<file path="config.mk">
export PLATFORM = asap7
export DESIGN_NAME = fpadd_controller_flat
export DESIGN_NICKNAME = d
export VERILOG_FILES = /design/src/rtl/fpadd_controller_pkg.sv /design/src/rtl/fpadd_controller_if.sv /design/src/rtl/fpadd_controller_lod.sv /design/src/rtl/fpadd_controller.sv /design/src/flat_wrapper.sv
export SDC_FILE = /design/constraint.sdc
export NUM_CORES = 1
export LEC_CHECK = 0
export BUFFER_PORTS_ARGS = -buffer_cell BUFx2_ASAP7_75t_R
export CORE_MARGIN = 0.75
export CORE_UTILIZATION = 45
export CORNER = WC
export CTS_BUF_LIST = BUFx16f_ASAP7_75t_R
export CTS_CLUSTER_SIZE = 28
export DETAILED_ROUTE_END_ITERATION = 6
export HOLD_SLACK_MARGIN = 5.0
export PLACE_DENSITY = 0.84
export SLEW_MARGIN = 20
export SYNTH_ARGS = -nofsm -noshare
export SYNTH_HDL_FRONTEND = slang
export SYNTH_SLANG_ARGS = --single-unit
</file>
<file path="constraint.sdc">
# times in ps, capacitances in fF
create_clock -name clk -period 525 [get_ports clk]
set_input_delay 105 -clock clk [delete_from_list [all_inputs] [get_ports clk]]
set_output_delay 105 -clock clk [all_outputs]
set_load 5 [all_outputs]
</file>
<file path="src/rtl/fpadd_controller_pkg.sv">
// ---------------------------------------------------------------------------
// fpadd_controller_pkg
// Shared types and constants for the single-precision adder sequencer:
//   - operand/sum widths of the floating point datapath
//   - fpadd_state_t : sequencer states
//   - ctrl_t        : registered selects and shift fields driven to datapath
//   - sat_shift()   : |exponent difference| clamped to the pre-shift limit
// ---------------------------------------------------------------------------
package fpadd_controller_pkg;

  localparam int EXP_W        = 8;
  localparam int MANT_W       = 23;
  localparam int SUM_W        = MANT_W + 2;
  localparam int PRESHIFT_MAX = 27;
  localparam int SHIFT_W      = 5;
  localparam int DIFF_W       = EXP_W + 1;

  typedef enum logic [2:0] {
    ST_IDLE,
    ST_ALIGN,
    ST_ADD,
    ST_NORM,
    ST_ROUND,
    ST_RENORM,
    ST_DONE
  } fpadd_state_t;

  // Everything the datapath needs that must persist between stages.
  typedef struct packed {
    logic               sel;
    logic [SHIFT_W-1:0] pre_shift;
    logic               add_sub;
    logic               sum_shift_select;
    logic [SHIFT_W-1:0] norm_shift;
    logic               norm_dir;
    logic               exp_incr_select;
    logic               exp_incr;
    logic [SHIFT_W-1:0] exp_amount;
  } ctrl_t;

  // Shifting past mantissa + guard/round/sticky gains nothing, so the
  // magnitude saturates. The two's complement negate also covers -256,
  // whose magnitude 256 still fits in DIFF_W unsigned bits.
  function automatic logic [SHIFT_W-1:0] sat_shift(input logic [DIFF_W-1:0] diff);
    logic [DIFF_W-1:0] mag;
    mag = diff[DIFF_W-1] ? ((~diff) + DIFF_W'(1)) : diff;
    if (mag > DIFF_W'(PRESHIFT_MAX))
      return SHIFT_W'(PRESHIFT_MAX);
    else
      return mag[SHIFT_W-1:0];
  endfunction

endpackage

</file>
<file path="src/rtl/fpadd_controller_if.sv">
// ---------------------------------------------------------------------------
// fpadd_controller_if
// Bundle between the adder datapath and its sequencer.
//   datapath -> sequencer : go, exp_diff, sign_a, sign_b, mant_sum,
//                           rounded_mant
//   sequencer -> datapath : mux selects, shift amounts, exponent adjust,
//                           stage enables, busy/done/zero_sum status
// modport master : datapath / requester side
// modport slave  : the sequencer (fpadd_controller)
// ---------------------------------------------------------------------------
interface fpadd_controller_if;
  import fpadd_controller_pkg::*;

  logic                 go;
  logic [DIFF_W-1:0]    exp_diff;
  logic                 sign_a;
  logic                 sign_b;
  logic [SUM_W-1:0]     mant_sum;
  logic [SUM_W-1:0]     rounded_mant;

  logic                 exp_select;
  logic                 mant_select;
  logic [SHIFT_W-1:0]   pre_shift;
  logic                 add_sub;
  logic                 sum_shift_select;
  logic [SHIFT_W-1:0]   norm_shift;
  logic                 norm_dir;
  logic                 exp_incr_select;
  logic                 exp_incr;
  logic [SHIFT_W-1:0]   exp_amount;
  logic                 align_en;
  logic                 sum_en;
  logic                 norm_en;
  logic                 round_en;
  logic                 busy;
  logic                 done;
  logic                 zero_sum;

  modport master (
    output go, exp_diff, sign_a, sign_b, mant_sum, rounded_mant,
    input  exp_select, mant_select, pre_shift, add_sub, sum_shift_select,
           norm_shift, norm_dir, exp_incr_select, exp_incr, exp_amount,
           align_en, sum_en, norm_en, round_en, busy, done, zero_sum
  );

  modport slave (
    input  go, exp_diff, sign_a, sign_b, mant_sum, rounded_mant,
    output exp_select, mant_select, pre_shift, add_sub, sum_shift_select,
           norm_shift, norm_dir, exp_incr_select, exp_incr, exp_amount,
           align_en, sum_en, norm_en, round_en, busy, done, zero_sum
  );

endinterface

</file>
<file path="src/rtl/fpadd_controller_lod.sv">
// ---------------------------------------------------------------------------
// leading_one_detector
// Combinational priority encoder over the Big ALU sum.
//   value    in  SUM_W   magnitude to scan
//   index    out SHIFT_W bit position of the most significant 1
//   all_zero out 1       value has no bits set (index is 0 then)
// ---------------------------------------------------------------------------
module leading_one_detector
  import fpadd_controller_pkg::*;
(
  input  logic [SUM_W-1:0]   value,
  output logic [SHIFT_W-1:0] index,
  output logic               all_zero
);

  // Ascending scan so the highest set bit is the last one written.
  always_comb begin
    index    = '0;
    all_zero = 1'b1;
    for (int i = 0; i < SUM_W; i++) begin
      if (value[i]) begin
        index    = SHIFT_W'(i);
        all_zero = 1'b0;
      end
    end
  end

endmodule

</file>
<file path="src/rtl/fpadd_controller.sv">
// ---------------------------------------------------------------------------
// fpadd_controller
// Multi-cycle sequencer for the single-precision adder datapath. Accepts a
// go request, latches sign/exponent-difference decisions, then walks the
// datapath through align, add, normalize, round and an optional
// renormalize stage before pulsing done for one cycle.
//   clk   in  rising-edge clock
//   rst_n in  asynchronous active-low reset; all outputs go to 0
//   bus   slave modport of fpadd_controller_if (operands in, controls out)
// All outputs are decoded from state and registered fields only.
// ---------------------------------------------------------------------------
module fpadd_controller
  import fpadd_controller_pkg::*;
(
  input  logic               clk,
  input  logic               rst_n,
  fpadd_controller_if.slave  bus
);

  fpadd_state_t state_q, state_d;
  ctrl_t        ctrl_q, ctrl_d;
  logic         zero_q, zero_d;

  logic [SHIFT_W-1:0] lead_index;
  logic               sum_is_zero;

  // Only the round carry-out matters here; the rest of the rounded
  // mantissa goes straight back into the datapath.
  logic unused_rounded;
  assign unused_rounded = ^bus.rounded_mant[SUM_W-2:0];

  leading_one_detector u_lod (
    .value    (bus.mant_sum),
    .index    (lead_index),
    .all_zero (sum_is_zero)
  );

  // State, control fields and the sticky zero flag share one register
  // stage so reset clears every output in the same instant.
  always_ff @(posedge clk or negedge rst_n) begin
    if (!rst_n) begin
      state_q <= ST_IDLE;
      ctrl_q  <= '0;
      zero_q  <= 1'b0;
    end else begin
      state_q <= state_d;
      ctrl_q  <= ctrl_d;
      zero_q  <= zero_d;
    end
  end

  // Next-state logic updates the control fields on the transition into
  // the stage that uses them, so each stage sees stable Moore values.
  // Output decode follows from state_q and the registered fields.
  always_comb begin
    state_d = state_q;
    ctrl_d  = ctrl_q;
    zero_d  = zero_q;

    unique case (state_q)
      ST_IDLE: begin
        if (bus.go) begin
          ctrl_d.sel       = bus.exp_diff[DIFF_W-1];
          ctrl_d.pre_shift = sat_shift(bus.exp_diff);
          ctrl_d.add_sub   = bus.sign_a ^ bus.sign_b;
          zero_d           = 1'b0;
          state_d          = ST_ALIGN;
        end
      end

      ST_ALIGN: state_d = ST_ADD;

      ST_ADD: begin
        if (sum_is_zero) begin
          zero_d  = 1'b1;
          state_d = ST_DONE;
        end else begin
          // A carry out needs a one-place right shift; otherwise shift
          // left until the leading one lands on the hidden bit.
          if (bus.mant_sum[SUM_W-1]) begin
            ctrl_d.norm_dir   = 1'b1;
            ctrl_d.norm_shift = SHIFT_W'(1);
            ctrl_d.exp_incr   = 1'b1;
            ctrl_d.exp_amount = SHIFT_W'(1);
          end else begin
            ctrl_d.norm_dir   = 1'b0;
            ctrl_d.norm_shift = SHIFT_W'(MANT_W) - lead_index;
            ctrl_d.exp_incr   = 1'b0;
            ctrl_d.exp_amount = SHIFT_W'(MANT_W) - lead_index;
          end
          ctrl_d.sum_shift_select = 1'b0;
          ctrl_d.exp_incr_select  = 1'b0;
          state_d                 = ST_NORM;
        end
      end

      ST_NORM: state_d = ST_ROUND;

      ST_ROUND: begin
        // Rounding overflow: one extra right shift of the rounded value.
        // The bit shifted out is 0, so no second rounding pass is needed.
        if (bus.rounded_mant[SUM_W-1]) begin
          ctrl_d.sum_shift_select = 1'b1;
          ctrl_d.exp_incr_select  = 1'b1;
          ctrl_d.norm_dir         = 1'b1;
          ctrl_d.norm_shift       = SHIFT_W'(1);
          ctrl_d.exp_incr         = 1'b1;
          ctrl_d.exp_amount       = SHIFT_W'(1);
          state_d                 = ST_RENORM;
        end else begin
          state_d = ST_DONE;
        end
      end

      ST_RENORM: state_d = ST_DONE;

      ST_DONE: state_d = ST_IDLE;

      default: state_d = ST_IDLE;
    endcase

    bus.exp_select       = ctrl_q.sel;
    bus.mant_select      = ctrl_q.sel;
    bus.pre_shift        = ctrl_q.pre_shift;
    bus.add_sub          = ctrl_q.add_sub;
    bus.sum_shift_select = ctrl_q.sum_shift_select;
    bus.norm_shift       = ctrl_q.norm_shift;
    bus.norm_dir         = ctrl_q.norm_dir;
    bus.exp_incr_select  = ctrl_q.exp_incr_select;
    bus.exp_incr         = ctrl_q.exp_incr;
    bus.exp_amount       = ctrl_q.exp_amount;
    bus.align_en         = (state_q == ST_ALIGN);
    bus.sum_en           = (state_q == ST_ADD);
    bus.norm_en          = (state_q == ST_NORM) || (state_q == ST_RENORM);
    bus.round_en         = (state_q == ST_ROUND);
    bus.busy             = (state_q != ST_IDLE);
    bus.done             = (state_q == ST_DONE);
    bus.zero_sum         = zero_q;
  end

endmodule
</file>
<file path="src/flat_wrapper.sv">
// flat-port wrapper written by rule: the top's interface ports become plain ports
module fpadd_controller_flat import fpadd_controller_pkg::*;
  (clk, rst_n, bus_go, bus_exp_diff, bus_sign_a, bus_sign_b, bus_mant_sum, bus_rounded_mant, bus_exp_select, bus_mant_select, bus_pre_shift, bus_add_sub, bus_sum_shift_select, bus_norm_shift, bus_norm_dir, bus_exp_incr_select, bus_exp_incr, bus_exp_amount, bus_align_en, bus_sum_en, bus_norm_en, bus_round_en, bus_busy, bus_done, bus_zero_sum);
  fpadd_controller_if bus_i ();
  input  logic clk;
  input  logic rst_n;
  input wire logic [$bits(bus_i.go)-1:0] bus_go;
  input wire logic [$bits(bus_i.exp_diff)-1:0] bus_exp_diff;
  input wire logic [$bits(bus_i.sign_a)-1:0] bus_sign_a;
  input wire logic [$bits(bus_i.sign_b)-1:0] bus_sign_b;
  input wire logic [$bits(bus_i.mant_sum)-1:0] bus_mant_sum;
  input wire logic [$bits(bus_i.rounded_mant)-1:0] bus_rounded_mant;
  output wire logic [$bits(bus_i.exp_select)-1:0] bus_exp_select;
  output wire logic [$bits(bus_i.mant_select)-1:0] bus_mant_select;
  output wire logic [$bits(bus_i.pre_shift)-1:0] bus_pre_shift;
  output wire logic [$bits(bus_i.add_sub)-1:0] bus_add_sub;
  output wire logic [$bits(bus_i.sum_shift_select)-1:0] bus_sum_shift_select;
  output wire logic [$bits(bus_i.norm_shift)-1:0] bus_norm_shift;
  output wire logic [$bits(bus_i.norm_dir)-1:0] bus_norm_dir;
  output wire logic [$bits(bus_i.exp_incr_select)-1:0] bus_exp_incr_select;
  output wire logic [$bits(bus_i.exp_incr)-1:0] bus_exp_incr;
  output wire logic [$bits(bus_i.exp_amount)-1:0] bus_exp_amount;
  output wire logic [$bits(bus_i.align_en)-1:0] bus_align_en;
  output wire logic [$bits(bus_i.sum_en)-1:0] bus_sum_en;
  output wire logic [$bits(bus_i.norm_en)-1:0] bus_norm_en;
  output wire logic [$bits(bus_i.round_en)-1:0] bus_round_en;
  output wire logic [$bits(bus_i.busy)-1:0] bus_busy;
  output wire logic [$bits(bus_i.done)-1:0] bus_done;
  output wire logic [$bits(bus_i.zero_sum)-1:0] bus_zero_sum;
  assign bus_i.go = bus_go;
  assign bus_i.exp_diff = bus_exp_diff;
  assign bus_i.sign_a = bus_sign_a;
  assign bus_i.sign_b = bus_sign_b;
  assign bus_i.mant_sum = bus_mant_sum;
  assign bus_i.rounded_mant = bus_rounded_mant;
  assign bus_exp_select = bus_i.exp_select;
  assign bus_mant_select = bus_i.mant_select;
  assign bus_pre_shift = bus_i.pre_shift;
  assign bus_add_sub = bus_i.add_sub;
  assign bus_sum_shift_select = bus_i.sum_shift_select;
  assign bus_norm_shift = bus_i.norm_shift;
  assign bus_norm_dir = bus_i.norm_dir;
  assign bus_exp_incr_select = bus_i.exp_incr_select;
  assign bus_exp_incr = bus_i.exp_incr;
  assign bus_exp_amount = bus_i.exp_amount;
  assign bus_align_en = bus_i.align_en;
  assign bus_sum_en = bus_i.sum_en;
  assign bus_norm_en = bus_i.norm_en;
  assign bus_round_en = bus_i.round_en;
  assign bus_busy = bus_i.busy;
  assign bus_done = bus_i.done;
  assign bus_zero_sum = bus_i.zero_sum;
  fpadd_controller u_core (.clk(clk), .rst_n(rst_n), .bus(bus_i));
endmodule
</file>
# Word-level counts from Yosys, hierarchy flattened

Cells that the tools add are included.

Word-level logic and storage cells: 97
Bits of input ports: 64
Register bits after elaboration: 25
Output and inout bits: 29

$add $sub $neg: 2
Bitwise operators: 2
Magnitude comparators: 1
Equality and inequality tests: 10
Reduce and logical (&&, ||, !) cells: 8
Mux-type cells: 63

Operator list:

| operator              | number |
|---|---|
| $mux W5               | 24 |
| $mux W1               | 28 |
| $mux W14              | 2 |
| $pmux W14 S2          | 1 |
| $pmux W3 S6           | 1 |
| $mux W6               | 2 |
| $add A9 B1 Y9 const B | 1 |
| $eq A3 B3 Y1 const B  | 3 |
| $gt A9 B5 Y1 const B  | 1 |
| $mux W9               | 1 |
| $not A9 Y9            | 1 |
| $eq A3 B2 Y1 const B  | 2 |
| $mux W3               | 2 |
| $ne A2 B2 Y1 const B  | 3 |
| $reduce_and A3 Y1     | 2 |
| $sub A5 B5 Y5 const A | 1 |
| $reduce_bool A2 Y1    | 2 |
| $eq A3 B1 Y1 const B  | 1 |
| $logic_not A3 Y1      | 1 |
| $reduce_bool A3 Y1    | 1 |
| $mux W2               | 1 |
| $ne A2 B1 Y1 const B  | 1 |
| $pmux W1 S2           | 1 |
| $reduce_and A2 Y1     | 1 |
| 2 further kinds       | 2 |

# Longest topological paths before layout

Gate-level depths: netlist of the first run.

Word-level depth: 28
Depth in mapped cells: 7
Mapped depth without buffers: 6

# Modules after synthesis

Synthesis of the first run repeated with hierarchy kept, for this count alone.

Cells, all modules: 171
Area, all modules: 20.704 um^2

Modules (own cells, without submodules):

| module               | area an instance (um^2) | sequential area each (um^2) | instances | cells an instance |
|---|---|---|---|---|
| fpadd_controller     | 15.994                  | 6.823                       | 1         | 117 |
| leading_one_detector | 4.709                   | 0.000                       | 1         | 54 |

# Worst setup path after synthesis of the first run

Ideal clock, no wire load.

Kind: in2reg
From: input bus_mant_sum[7]
To: register u_core.ctrl_q, in the netlist u_core.bus.exp_amount[1]
Slack: 72.9 ps
Library setup time: 33.3 ps
Data required time: 491.7 ps
Cell stages on the path: 6
Buffers on the path: 1
Arrival: 418.8 ps
Path through: OR4x1 -> OR5x1 -> OAI21x1 -> AND2x2 -> AO32x1 -> BUFx2

Cells in the longest elaborated chain, start to end: 22
Elaborated cells on any way between the ends: 42
Those cells by class: add/sub (1); eq/ne (1); mux (39); reduce/logical (1)

Ends and longest elaborated chain:

| element                | RTL line                   | RTL |
|---|---|---|
| start: declaration     | flat_wrapper.sv:11         | `input wire logic [$bits(bus_i.mant_sum)-1:0] bus_mant_sum;` |
| $mux W5 (18 in a row)  | fpadd_controller_lod.sv:21 | `if (value[i]) begin` |
| $sub A5 B5 Y5          | fpadd_controller.sv:89     | `ctrl_d.exp_amount = SHIFT_W'(MANT_W) - lead_index;` |
| $mux W6                | fpadd_controller.sv:80     | `if (bus.mant_sum[SUM_W-1]) begin` |
| $mux W14               | fpadd_controller.sv:74     | `if (sum_is_zero) begin` |
| $pmux W14 S2           | fpadd_controller.sv:60     | `unique case (state_q)` |
| end signal: assignment | fpadd_controller.sv:47     | `ctrl_q <= ctrl_d;` |
| end: declaration       | fpadd_controller.sv:21     | `ctrl_t ctrl_q, ctrl_d;` |

Several ways; a longest one is shown, not always the timed one. The select of a mux whose other input is x is not followed.
A chain may end at the register's enable or synchronous reset.

# Worst setup path in the final report of the first run

From: input bus_mant_sum[7]
To: register u_core.ctrl_q, in the netlist u_core.bus.exp_amount[2]

The elaborated chain is that of the path after synthesis.

==> impl_metrics.json, run 1 <==
{
  "fin_crit_ps": 444,
  "die_y_um": 8.06,
  "synth_top_area_frac": 0.352,
  "cp_max_fo": 6,
  "finalSetupTns_ps": 0,
  "start_kind": "primary input",
  "io_buffers": 68,
  "std_cell_rows": 24,
  "num_io_pins": 93,
  "drtPass1Iterations": 4,
  "cts_max_level": 1,
  "total_power_w": 0.000199,
  "synth_commonest_cells": "31 x INVx1, 18 x DFFASRHQNx1, 11 x BUFx2, 11 x OR4x1",
  "fin_crit_sh": 0.845,
  "ys_warn_count": 1,
  "dpl-instance-area_um2": 25.7,
  "synthTopCellsByArea": "DFFASRHQNx1 35%, INVx1 7.0%, OR4x1 5.8%",
  "fin_nets": 302,
  "setup_ws_ps": 81.5,
  "grt.overflow.total": 0,
  "ys_types": 28,
  "drive_gt1_frac": 0.430,
  "fin_worst_skew_ps": 1.30,
  "synth.largest_area_cell": "DFFASRHQNx1",
  "post-place-ws_ps": 32.3,
  "cts_tree": "built",
  "cts_root_buffer": "BUFx16f",
  "synth_ff_type": "DFFASRHQNx1",
  "grt_pass1_wl_um": 672,
  "ys_ff_latch": 18,
  "critical_path.slowest_cell": "OR5x1",
  "wl_m3_um": 195,
  "fmax_ghz": 2.25,
  "setup_viol": 0,
  "syn_area_per_cell_um2": 0.122,
  "gp_congestion": 0.562,
  "rsz0062_at_grt": "no",
  "clk_pin_slew_ps": 14,
  "postCtsSetupBuffers": 0,
  "grt_usage": 0.0784,
  "dp_hpwl_um": 345,
  "drt-m2-wl_um": 142,
  "drtIter0Drc": 24,
  "async_flop_share": 1.00,
  "die-area_um2": 65.0,
  "finish.utilization": 0.631,
  "syn_inst": 159,
  "start_util": 0.458,
  "finalHoldViolations": 0,
  "coreArea_um2": 42.3,
  "crit_required_ps": 565,
  "worst_slew_pin_slew_ps": 129,
  "ys_seq_area_frac": 0.352,
  "path_class": "in2reg",
  "post_drt_wl_per_cell_um": 1.40,
  "ctsHoldBuffers": 0,
  "grt_pass1_vias": 1689,
  "ant_nets": 0,
  "drt_wl_total_um": 400,
  "p_leak_nw": 284,
  "postLayoutCellArea_um2": 26.7,
  "grt_max_degree": 19,
  "syn2layout_area_growth_pct": 37.7,
  "fillCellCount": 261,
  "hp-class": "in2async",
  "via_per_inst": 6.00,
  "clk_latency_ps": 49,
  "chipWidth_um": 8.06,
  "clockBufferDepth": 2,
  "cts_buffers": 3,
  "arrival_ps": 484,
  "endpoint_kind": "flop",
  "power_density_mw_per_mm2": 7470,
  "path_cells": "BUFx2, OR4x1, OR5x1, OAI21x1, NAND2x2, OA211x2, AO21x2",
  "ir_drop_v": 0.00217,
  "wl_m4_um": 39,
  "synth.most_common_cell": "INVx1",
  "clock-sinks": 18,
  "via_count": 1711,
  "report.final.slew_viol_count": 0,
  "status": "finished clean",
  "cts_resized": 0,
  "slowest_delay_ps": 92,
  "syn-cell-area_um2": 19.4,
  "max_slew_margin": 0.598,
  "antenna_cells": 0,
  "drcViolationCount": 0,
  "max_cap_viol_count": 0
}
-- metal layers --
metal  up-vias  part of all wire  GRT usage
M7           -                 0          0
M6           0                 0          0
M5           0             0.060     0.0385
M4          36             0.098     0.0252
M3         118              0.49      0.162
M2         886              0.36      0.156
M1         671                 -          -
-- sequential cells by signal (all words and copies together) (netlist names) --
name                        cells
u_core.bus.zero_sum             1
u_core.bus.exp_incr             1
u_core.bus.exp_select           1
u_core.bus.exp_amount           5
u_core.bus.pre_shift            5
u_core.bus.add_sub              1
u_core.bus.exp_incr_select      1
u_core.state_q                  3
-- path summary, 6_finish.rpt --
| check | slack, ps | startpoint | cells past startpoint | to |
|---|---|---|---|---|
| setup / recovery | 81 | bus_mant_sum[7] | 7 | u_core.bus.exp_amount[2] |
| hold / removal | 72 | rst_n | 1 | u_core.bus.exp_amount[4] |
| setup reg to reg | 82 | u_core.state_q[1] | 6 | u_core.bus.exp_amount[4] |
| hold reg to reg | 85 | u_core.bus.pre_shift[1] | 1 | u_core.bus.pre_shift[1] |
| max in group asynchronous | 427 | rst_n | 1 | u_core.state_q[1] |
| min in group clk | 85 | u_core.bus.pre_shift[1] | 1 | u_core.bus.pre_shift[1] |
-- critical path, delay by kind of cell --
family / cells / cell delay (ps)
buffers and inverters: 1 / 29
AOI/OAI and AO/OA: 3 / 155
and+or+nand+nor: 3 / 193
-- layout make-up --
type,instances,area (µm²),share of cell area
Clock buffer,3,0.962,0.0360
Clock inverter,1,0.0583,0.00218
Inverter,31,1.36,0.0508
Multi-Input combinational cell,98,10.4,0.388
Sequential cell,18,6.82,0.255
Tap cell,48,1.40,0.0524
Tie cell,18,0.787,0.0295
Timing Repair Buffer,68,4.96,0.186
-- per-stage QoR --
step                hold WS (ps)  cells
finish                      72.0    285
global route                76.0    285
CTS                         73.2    285
detailed placement          84.0    281
global placement            82.5    281
floorplan                   76.8    176
-- kinds of logic after synthesis --
kind of cell    share of synthesized area
other cells                       0.00226
flops                               0.352
compound gates                      0.205
xor+xnor                           0.0496
simple gates                        0.280
buf+inv                             0.111
-- where the power goes --
| group | switching (W) | total [W] | internal [W] |
|---|---|---|---|
| clock network | 0.0000123 | 0.0000436 | 0.0000313 |
| logic | 0.0000639 | 0.000105 | 0.0000410 |
| registers | 0.00000770 | 0.0000507 | 0.0000430 |
-- cells in the final DEF, fill, tap and decap left out, types with 4 or more instances in the layout --
| cell type | count |
|---|---|
| AND2x2 | 6 |
| AND3x1 | 8 |
| AO21x1 | 5 |
| AOI21x1 | 6 |
| BUFx2 | 68 |
| DFFASRHQNx1 | 18 |
| INVx1 | 31 |
| NAND2x1 | 6 |
| NOR2x1 | 7 |
| OA211x2 | 4 |
| OA21x2 | 6 |
| OAI21x1 | 4 |
| OR2x2 | 5 |
| OR3x1 | 8 |
| OR4x1 | 11 |
| TIEHIx1 | 18 |
| XNOR2x2 | 4 |
Power figures use the tool's default switching activity.
==> run 2: changes to the inputs <==
CORE_UTILIZATION = 41   (was 45)
PLACE_DENSITY = 0.81   (was 0.84)
clock period = 405 ps   (was 525 ps; I/O delays follow)
==> impl_metrics.json, run 2 (synthesis gave the netlist of run 1 again) <==
{
  "critical_path.slowest_cell": "DFFASRHQNx1",
  "cts_max_level": 1,
  "via_per_inst": 5.71,
  "fin_crit_sh": 0.964,
  "grt_pass1_wl_um": 704,
  "p_int_w": 0.000162,
  "start_kind": "flop",
  "path_cells": "BUFx3, XOR2x2, AND2x2, BUFx3",
  "worst_slew_pin_slew_ps": 117,
  "clockBufferDepth": 2,
  "die-area_um2": 70.2,
  "grt_max_degree": 19,
  "chipWidth_um": 8.38,
  "io_buffers": 68,
  "endpoint_kind": "output port",
  "clk_pin_slew_ps": 13,
  "p_leak_nw": 327,
  "fin_nets": 340,
  "via_count": 1850,
  "path_class": "reg2out",
  "cts_buffers": 3,
  "finalHoldViolations": 0,
  "ant_nets": 0,
  "max_cap_viol_count": 0,
  "die_y_um": 8.38,
  "std_cell_rows": 25,
  "ff2ff_path_depth": 7,
  "arrival_ps": 310,
  "grt_pass1_vias": 1842,
  "clock-sinks": 18,
  "ir_drop_v": 0.00243,
  "drtIter0Drc": 24,
  "num_io_pins": 93,
  "post_drt_wl_per_cell_um": 1.33,
  "r2r-end": "u_core.bus.exp_amount[0]",
  "max_slew_margin": 0.633,
  "status": "finished clean",
  "drive_gt1_frac": 0.515,
  "grt_usage": 0.0781,
  "fin_worst_skew_ps": 1.41,
  "drcViolationCount": 0,
  "clockPowerShare": 0.199,
  "p_seq_frac": 0.229,
  "power_density_mw_per_mm2": 9260,
  "worstReg2RegStart": "u_core.state_q[2]",
  "cts_root_buffer": "BUFx16f",
  "cp_max_fo": 4,
  "drtPass1Iterations": 4,
  "cts_tree": "built",
  "start_util": 0.419,
  "p_comb_frac": 0.572,
  "dp_hpwl_um": 378,
  "setup_viol": 0,
  "cpMostUsedCell": "BUFx3",
  "rsz0062_at_grt": "no",
  "drt_wl_total_um": 431,
  "gp_congestion": 0.515,
  "coreArea_um2": 46.3,
  "grt.overflow.total": 0,
  "timing.hold.ws_ps": 47.8,
  "switchingPower_w": 0.000112,
  "fin_crit_ps": 390,
  "antenna_cells": 0,
  "clk_latency_ps": 49,
  "finish.utilization": 0.639,
  "syn2layout_area_growth_pct": 52.6,
  "rrSetupSlack_ps": 19,
  "crit_required_ps": 324,
  "hp-class": "in2async",
  "swShare": 0.409,
  "report.final.slew_viol_count": 0,
  "slowest_delay_ps": 103,
  "fmax_ghz": 2.56,
  "layout_common_cells": "103 x BUFx2, 31 x INVx1, 18 x DFFASRHQNx1, 18 x TIEHIx1, 11 x OR4x1",
  "fillCellCount": 285,
  "final_common_cell": "BUFx2"
}
run 2: cell count changes in the layout (fill, tap and decap cells not counted), sizes merged:
cell / change
INV: -1
BUF: +38
run 2: power groups by stage:
stage               Combinational (W)  Clock [W]  Sequential [W]
finish                       0.000157  0.0000545       0.0000628
global route                 0.000164  0.0000566       0.0000638
CTS                          0.000156  0.0000547       0.0000629
detailed placement           0.000155          0       0.0000634
global placement             0.000153          0       0.0000632
floorplan                    0.000111          0       0.0000647
run 2: per-stage QoR:
stage | total power [W] | TNS (ps) | std cells | setup WS (ps) | area [µm²]
floorplan | 0.000176 | -22.2 | 176 | -15.0 | 20.4
global placement | 0.000217 | -93.7 | 321 | -32.6 | 28.6
detailed placement | 0.000218 | -97.8 | 321 | -33.4 | 28.6
CTS | 0.000273 | 0 | 324 | 2.67 | 29.5
global route | 0.000284 | 0 | 324 | 1.78 | 29.6
finish | 0.000274 | 0 | 324 | 14.5 | 29.6
run 2: worst max path at each step:
stage                           start                  endpoint  slack, ps  cells after the start
finish              u_core.state_q[1]               bus_norm_en         15                      4
detailed placement    bus_mant_sum[3]  u_core.bus.exp_amount[0]        -33                      8
floorplan            bus_mant_sum[10]  u_core.bus.exp_amount[1]        -15                      6
global route        u_core.state_q[1]               bus_norm_en          2                      4
CTS                 u_core.state_q[1]               bus_norm_en          3                      4
global placement      bus_mant_sum[3]  u_core.bus.exp_amount[0]        -33                      8
run 2: cell type report:
class / count / area [µm²] / share of cell area
Clock buffer: 3 / 0.962 / 0.0325
Inverter: 31 / 1.36 / 0.0458
Multi-Input combinational cell: 98 / 10.4 / 0.353
Sequential cell: 18 / 6.82 / 0.231
Tap cell: 50 / 1.46 / 0.0493
Tie cell: 18 / 0.787 / 0.0266
Timing Repair Buffer: 106 / 7.77 / 0.263
run 2: what timing repair did:
action	4_1_cts	5_1_grt
setup buffers	0	0
gates resized for setup	0	4
endpoints found under the setup margin	0	2
hold buffers	0	0
run 2: critical path: cells and delay by family (launching register included):
kind,cells,cell delay [ps]
xor+xnor,1,49
buf+inv,2,78
flops,1,103
simple gates,1,31
run 2: routing by layer:
| layer | vias to the layer above | wire length, µm | global-route usage |
|---|---|---|---|
| M7 | - | 0 | 0 |
| M6 | 0 | 0 | 0 |
| M5 | 0 | 32 | 0.0430 |
| M4 | 52 | 36 | 0.0180 |
| M3 | 122 | 212 | 0.162 |
| M2 | 930 | 149 | 0.158 |
| M1 | 746 | - | - |
==> run 3: changes to the inputs <==
CORE_MARGIN = unset   (was 0.75)
CORE_UTILIZATION = 46   (was 41)
CTS_BUF_LIST = BUFx4_ASAP7_75t_R BUFx8_ASAP7_75t_R   (was BUFx16f_ASAP7_75t_R)
PLACE_DENSITY = 0.85   (was 0.81)
clock period = 430 ps   (was 405 ps; I/O delays follow)
==> impl_metrics.json, run 3 (synthesis gave the netlist of run 1 again) <==
{
  "hp-class": "in2async",
  "clock-sinks": 18,
  "setup_viol": 0,
  "finalSetupTns_ps": 0,
  "io_buffers": 68,
  "status": "finished clean",
  "drive_gt1_frac": 0.506,
  "grt.overflow.total": 0,
  "coreArea_um2": 39.9,
  "switchingPower_w": 0.000103,
  "dpl-instance-area_um2": 27.9,
  "p_seq_frac": 0.251,
  "crit_start": "u_core.state_q[1]",
  "cts_buffers": 3,
  "clk_latency_ps": 73,
  "fmax_ghz": 2.39,
  "ff2ff_path_depth": 6,
  "fin_nets": 334,
  "timing.hold.ws_ps": 22.0,
  "drcViolationCount": 0,
  "path_class": "reg2out",
  "cts_tree": "built",
  "start_kind": "flop",
  "worst_slew_pin_slew_ps": 128,
  "arrival_ps": 333,
  "dp_hpwl_um": 388,
  "report.final.slew_viol_count": 0,
  "endpoint": "bus_sum_en",
  "max_slew_margin": 0.601,
  "gp_congestion": 0.517,
  "p_comb_frac": 0.633,
  "post_drt_wl_per_cell_um": 1.37,
  "fin_cells": 315,
  "ant_nets": 0,
  "grt_pass1_vias": 1765,
  "cts_root_buffer": "BUFx4",
  "antenna_cells": 0,
  "fin_crit_sh": 0.975,
  "r2r-end": "u_core.bus.exp_amount[4]",
  "fin_worst_skew_ps": 4.35,
  "swShare": 0.440,
  "die_y_um": 8.49,
  "layout_common_cells": "94 x BUFx2, 31 x INVx1, 18 x DFFASRHQNx1, 18 x TIEHIx1, 11 x OR4x1",
  "rrSetupSlack_ps": 22,
  "rsz0062_at_grt": "no",
  "clockBufferDepth": 2,
  "dp.cells": 310,
  "drt_wl_total_um": 433,
  "clk_pin_slew_ps": 31,
  "endpoint_kind": "output port",
  "clockPowerShare": 0.116,
  "max_cap_viol_count": 0,
  "ir_drop_v": 0.00237,
  "cts_max_level": 1,
  "grt_usage": 0.0808,
  "grt_max_degree": 19,
  "num_io_pins": 93,
  "start_util": 0.486,
  "crit_required_ps": 344,
  "cp_max_fo": 4,
  "via_per_inst": 5.77,
  "chipWidth_um": 8.49,
  "power_density_mw_per_mm2": 8150,
  "p_leak_nw": 314,
  "postLayoutCellArea_um2": 28.7,
  "drtPass1Iterations": 3,
  "worstReg2RegStart": "u_core.state_q[2]",
  "std_cell_rows": 23,
  "drtIter0Drc": 43,
  "fin_crit_ps": 419,
  "final_common_cell": "BUFx2",
  "syn2layout_area_growth_pct": 48.1,
  "finalHoldViolations": 0,
  "p_int_w": 0.000131,
  "die-area_um2": 72.1,
  "grt_pass1_wl_um": 731,
  "via_count": 1816
}
-- run 3: cell types whose count changed in the layout (fill, tap and decap cells not counted) --
| cell | change |
|---|---|
| BUFx2 | -9 |
| BUFx6f | +1 |
| BUFx3 | +2 |
| BUFx8 | +1 |
| AND2x4 | +1 |
| AND2x2 | -1 |
| BUFx4 | +3 |
| BUFx16f | -3 |
-- run 3: worst min path at each step --
stage / startpoint / depth (start not counted) / endpoint / slack [ps]
after floorplan: rst_n / 0 / u_core.bus.add_sub / 58
after global placement: u_core.bus.pre_shift[1] / 1 / u_core.bus.pre_shift[1] / 84
after detailed placement: u_core.bus.pre_shift[1] / 1 / u_core.bus.pre_shift[1] / 84
after CTS: rst_n / 1 / u_core.state_q[1] / 23
after global routing: rst_n / 1 / u_core.state_q[1] / 24
final: rst_n / 1 / u_core.state_q[1] / 22
-- run 3: what timing repair did --
action / in CTS / in global routing
setup buffers: 1 / 0
endpoints found under the setup margin: 2 / 4
pin swaps: 0 / 0
hold buffers: 0 / 0
gates resized for setup: 3 / 7
cloned: 0 / 0
-- run 3: critical path, stage by stage (launching register included) --
cell,delay (ps)
DFFASRHQNx1,106
INVx1,29
AND3x1,51
BUFx3,37
BUFx3,36
-- run 3: stage by stage --
| stage | utilization | worst slack [ps] | power [W] |
|---|---|---|---|
| 2_1_floorplan | - | -2.13 | 0.000163 |
| 3_3_place_gp | 0.700 | -11.4 | 0.000200 |
| 3_5_place_dp | 0.700 | -17.2 | 0.000201 |
| 4_1_cts | 0.715 | 4.47 | 0.000231 |
| 5_1_grt | 0.720 | 2.57 | 0.000243 |
| 6_report | 0.720 | 10.7 | 0.000234 |
-- run 3: area by class of cell --
type	count	area [µm²]
fillers	219	11.2
well taps	46	1.34
multi-input cells	98	10.5
tie cells	18	0.787
clock buffers	4	0.481
inverters	31	1.36
flip-flops and latches	18	6.82
repair buffers	100	7.44
-- run 3: power groups by stage --
stage / Sequential [W] / Clock, W / Combinational (W)
5_1_grt: 0.0000595 / 0.0000288 / 0.000154
6_report: 0.0000588 / 0.0000272 / 0.000148
2_1_floorplan: 0.0000610 / 0 / 0.000102
3_5_place_dp: 0.0000597 / 0 / 0.000142
3_3_place_gp: 0.0000599 / 0 / 0.000140
4_1_cts: 0.0000588 / 0.0000275 / 0.000145
-- run 3: routing by layer --
metal	up-vias	wire, µm	share of wire	GRT usage
M7	-	0	0	0
M6	0	0	0	0
M5	0	34	0.079	0.0419
M4	39	62	0.14	0.0375
M3	140	199	0.46	0.161
M2	902	137	0.32	0.158
M1	735	-	-	-
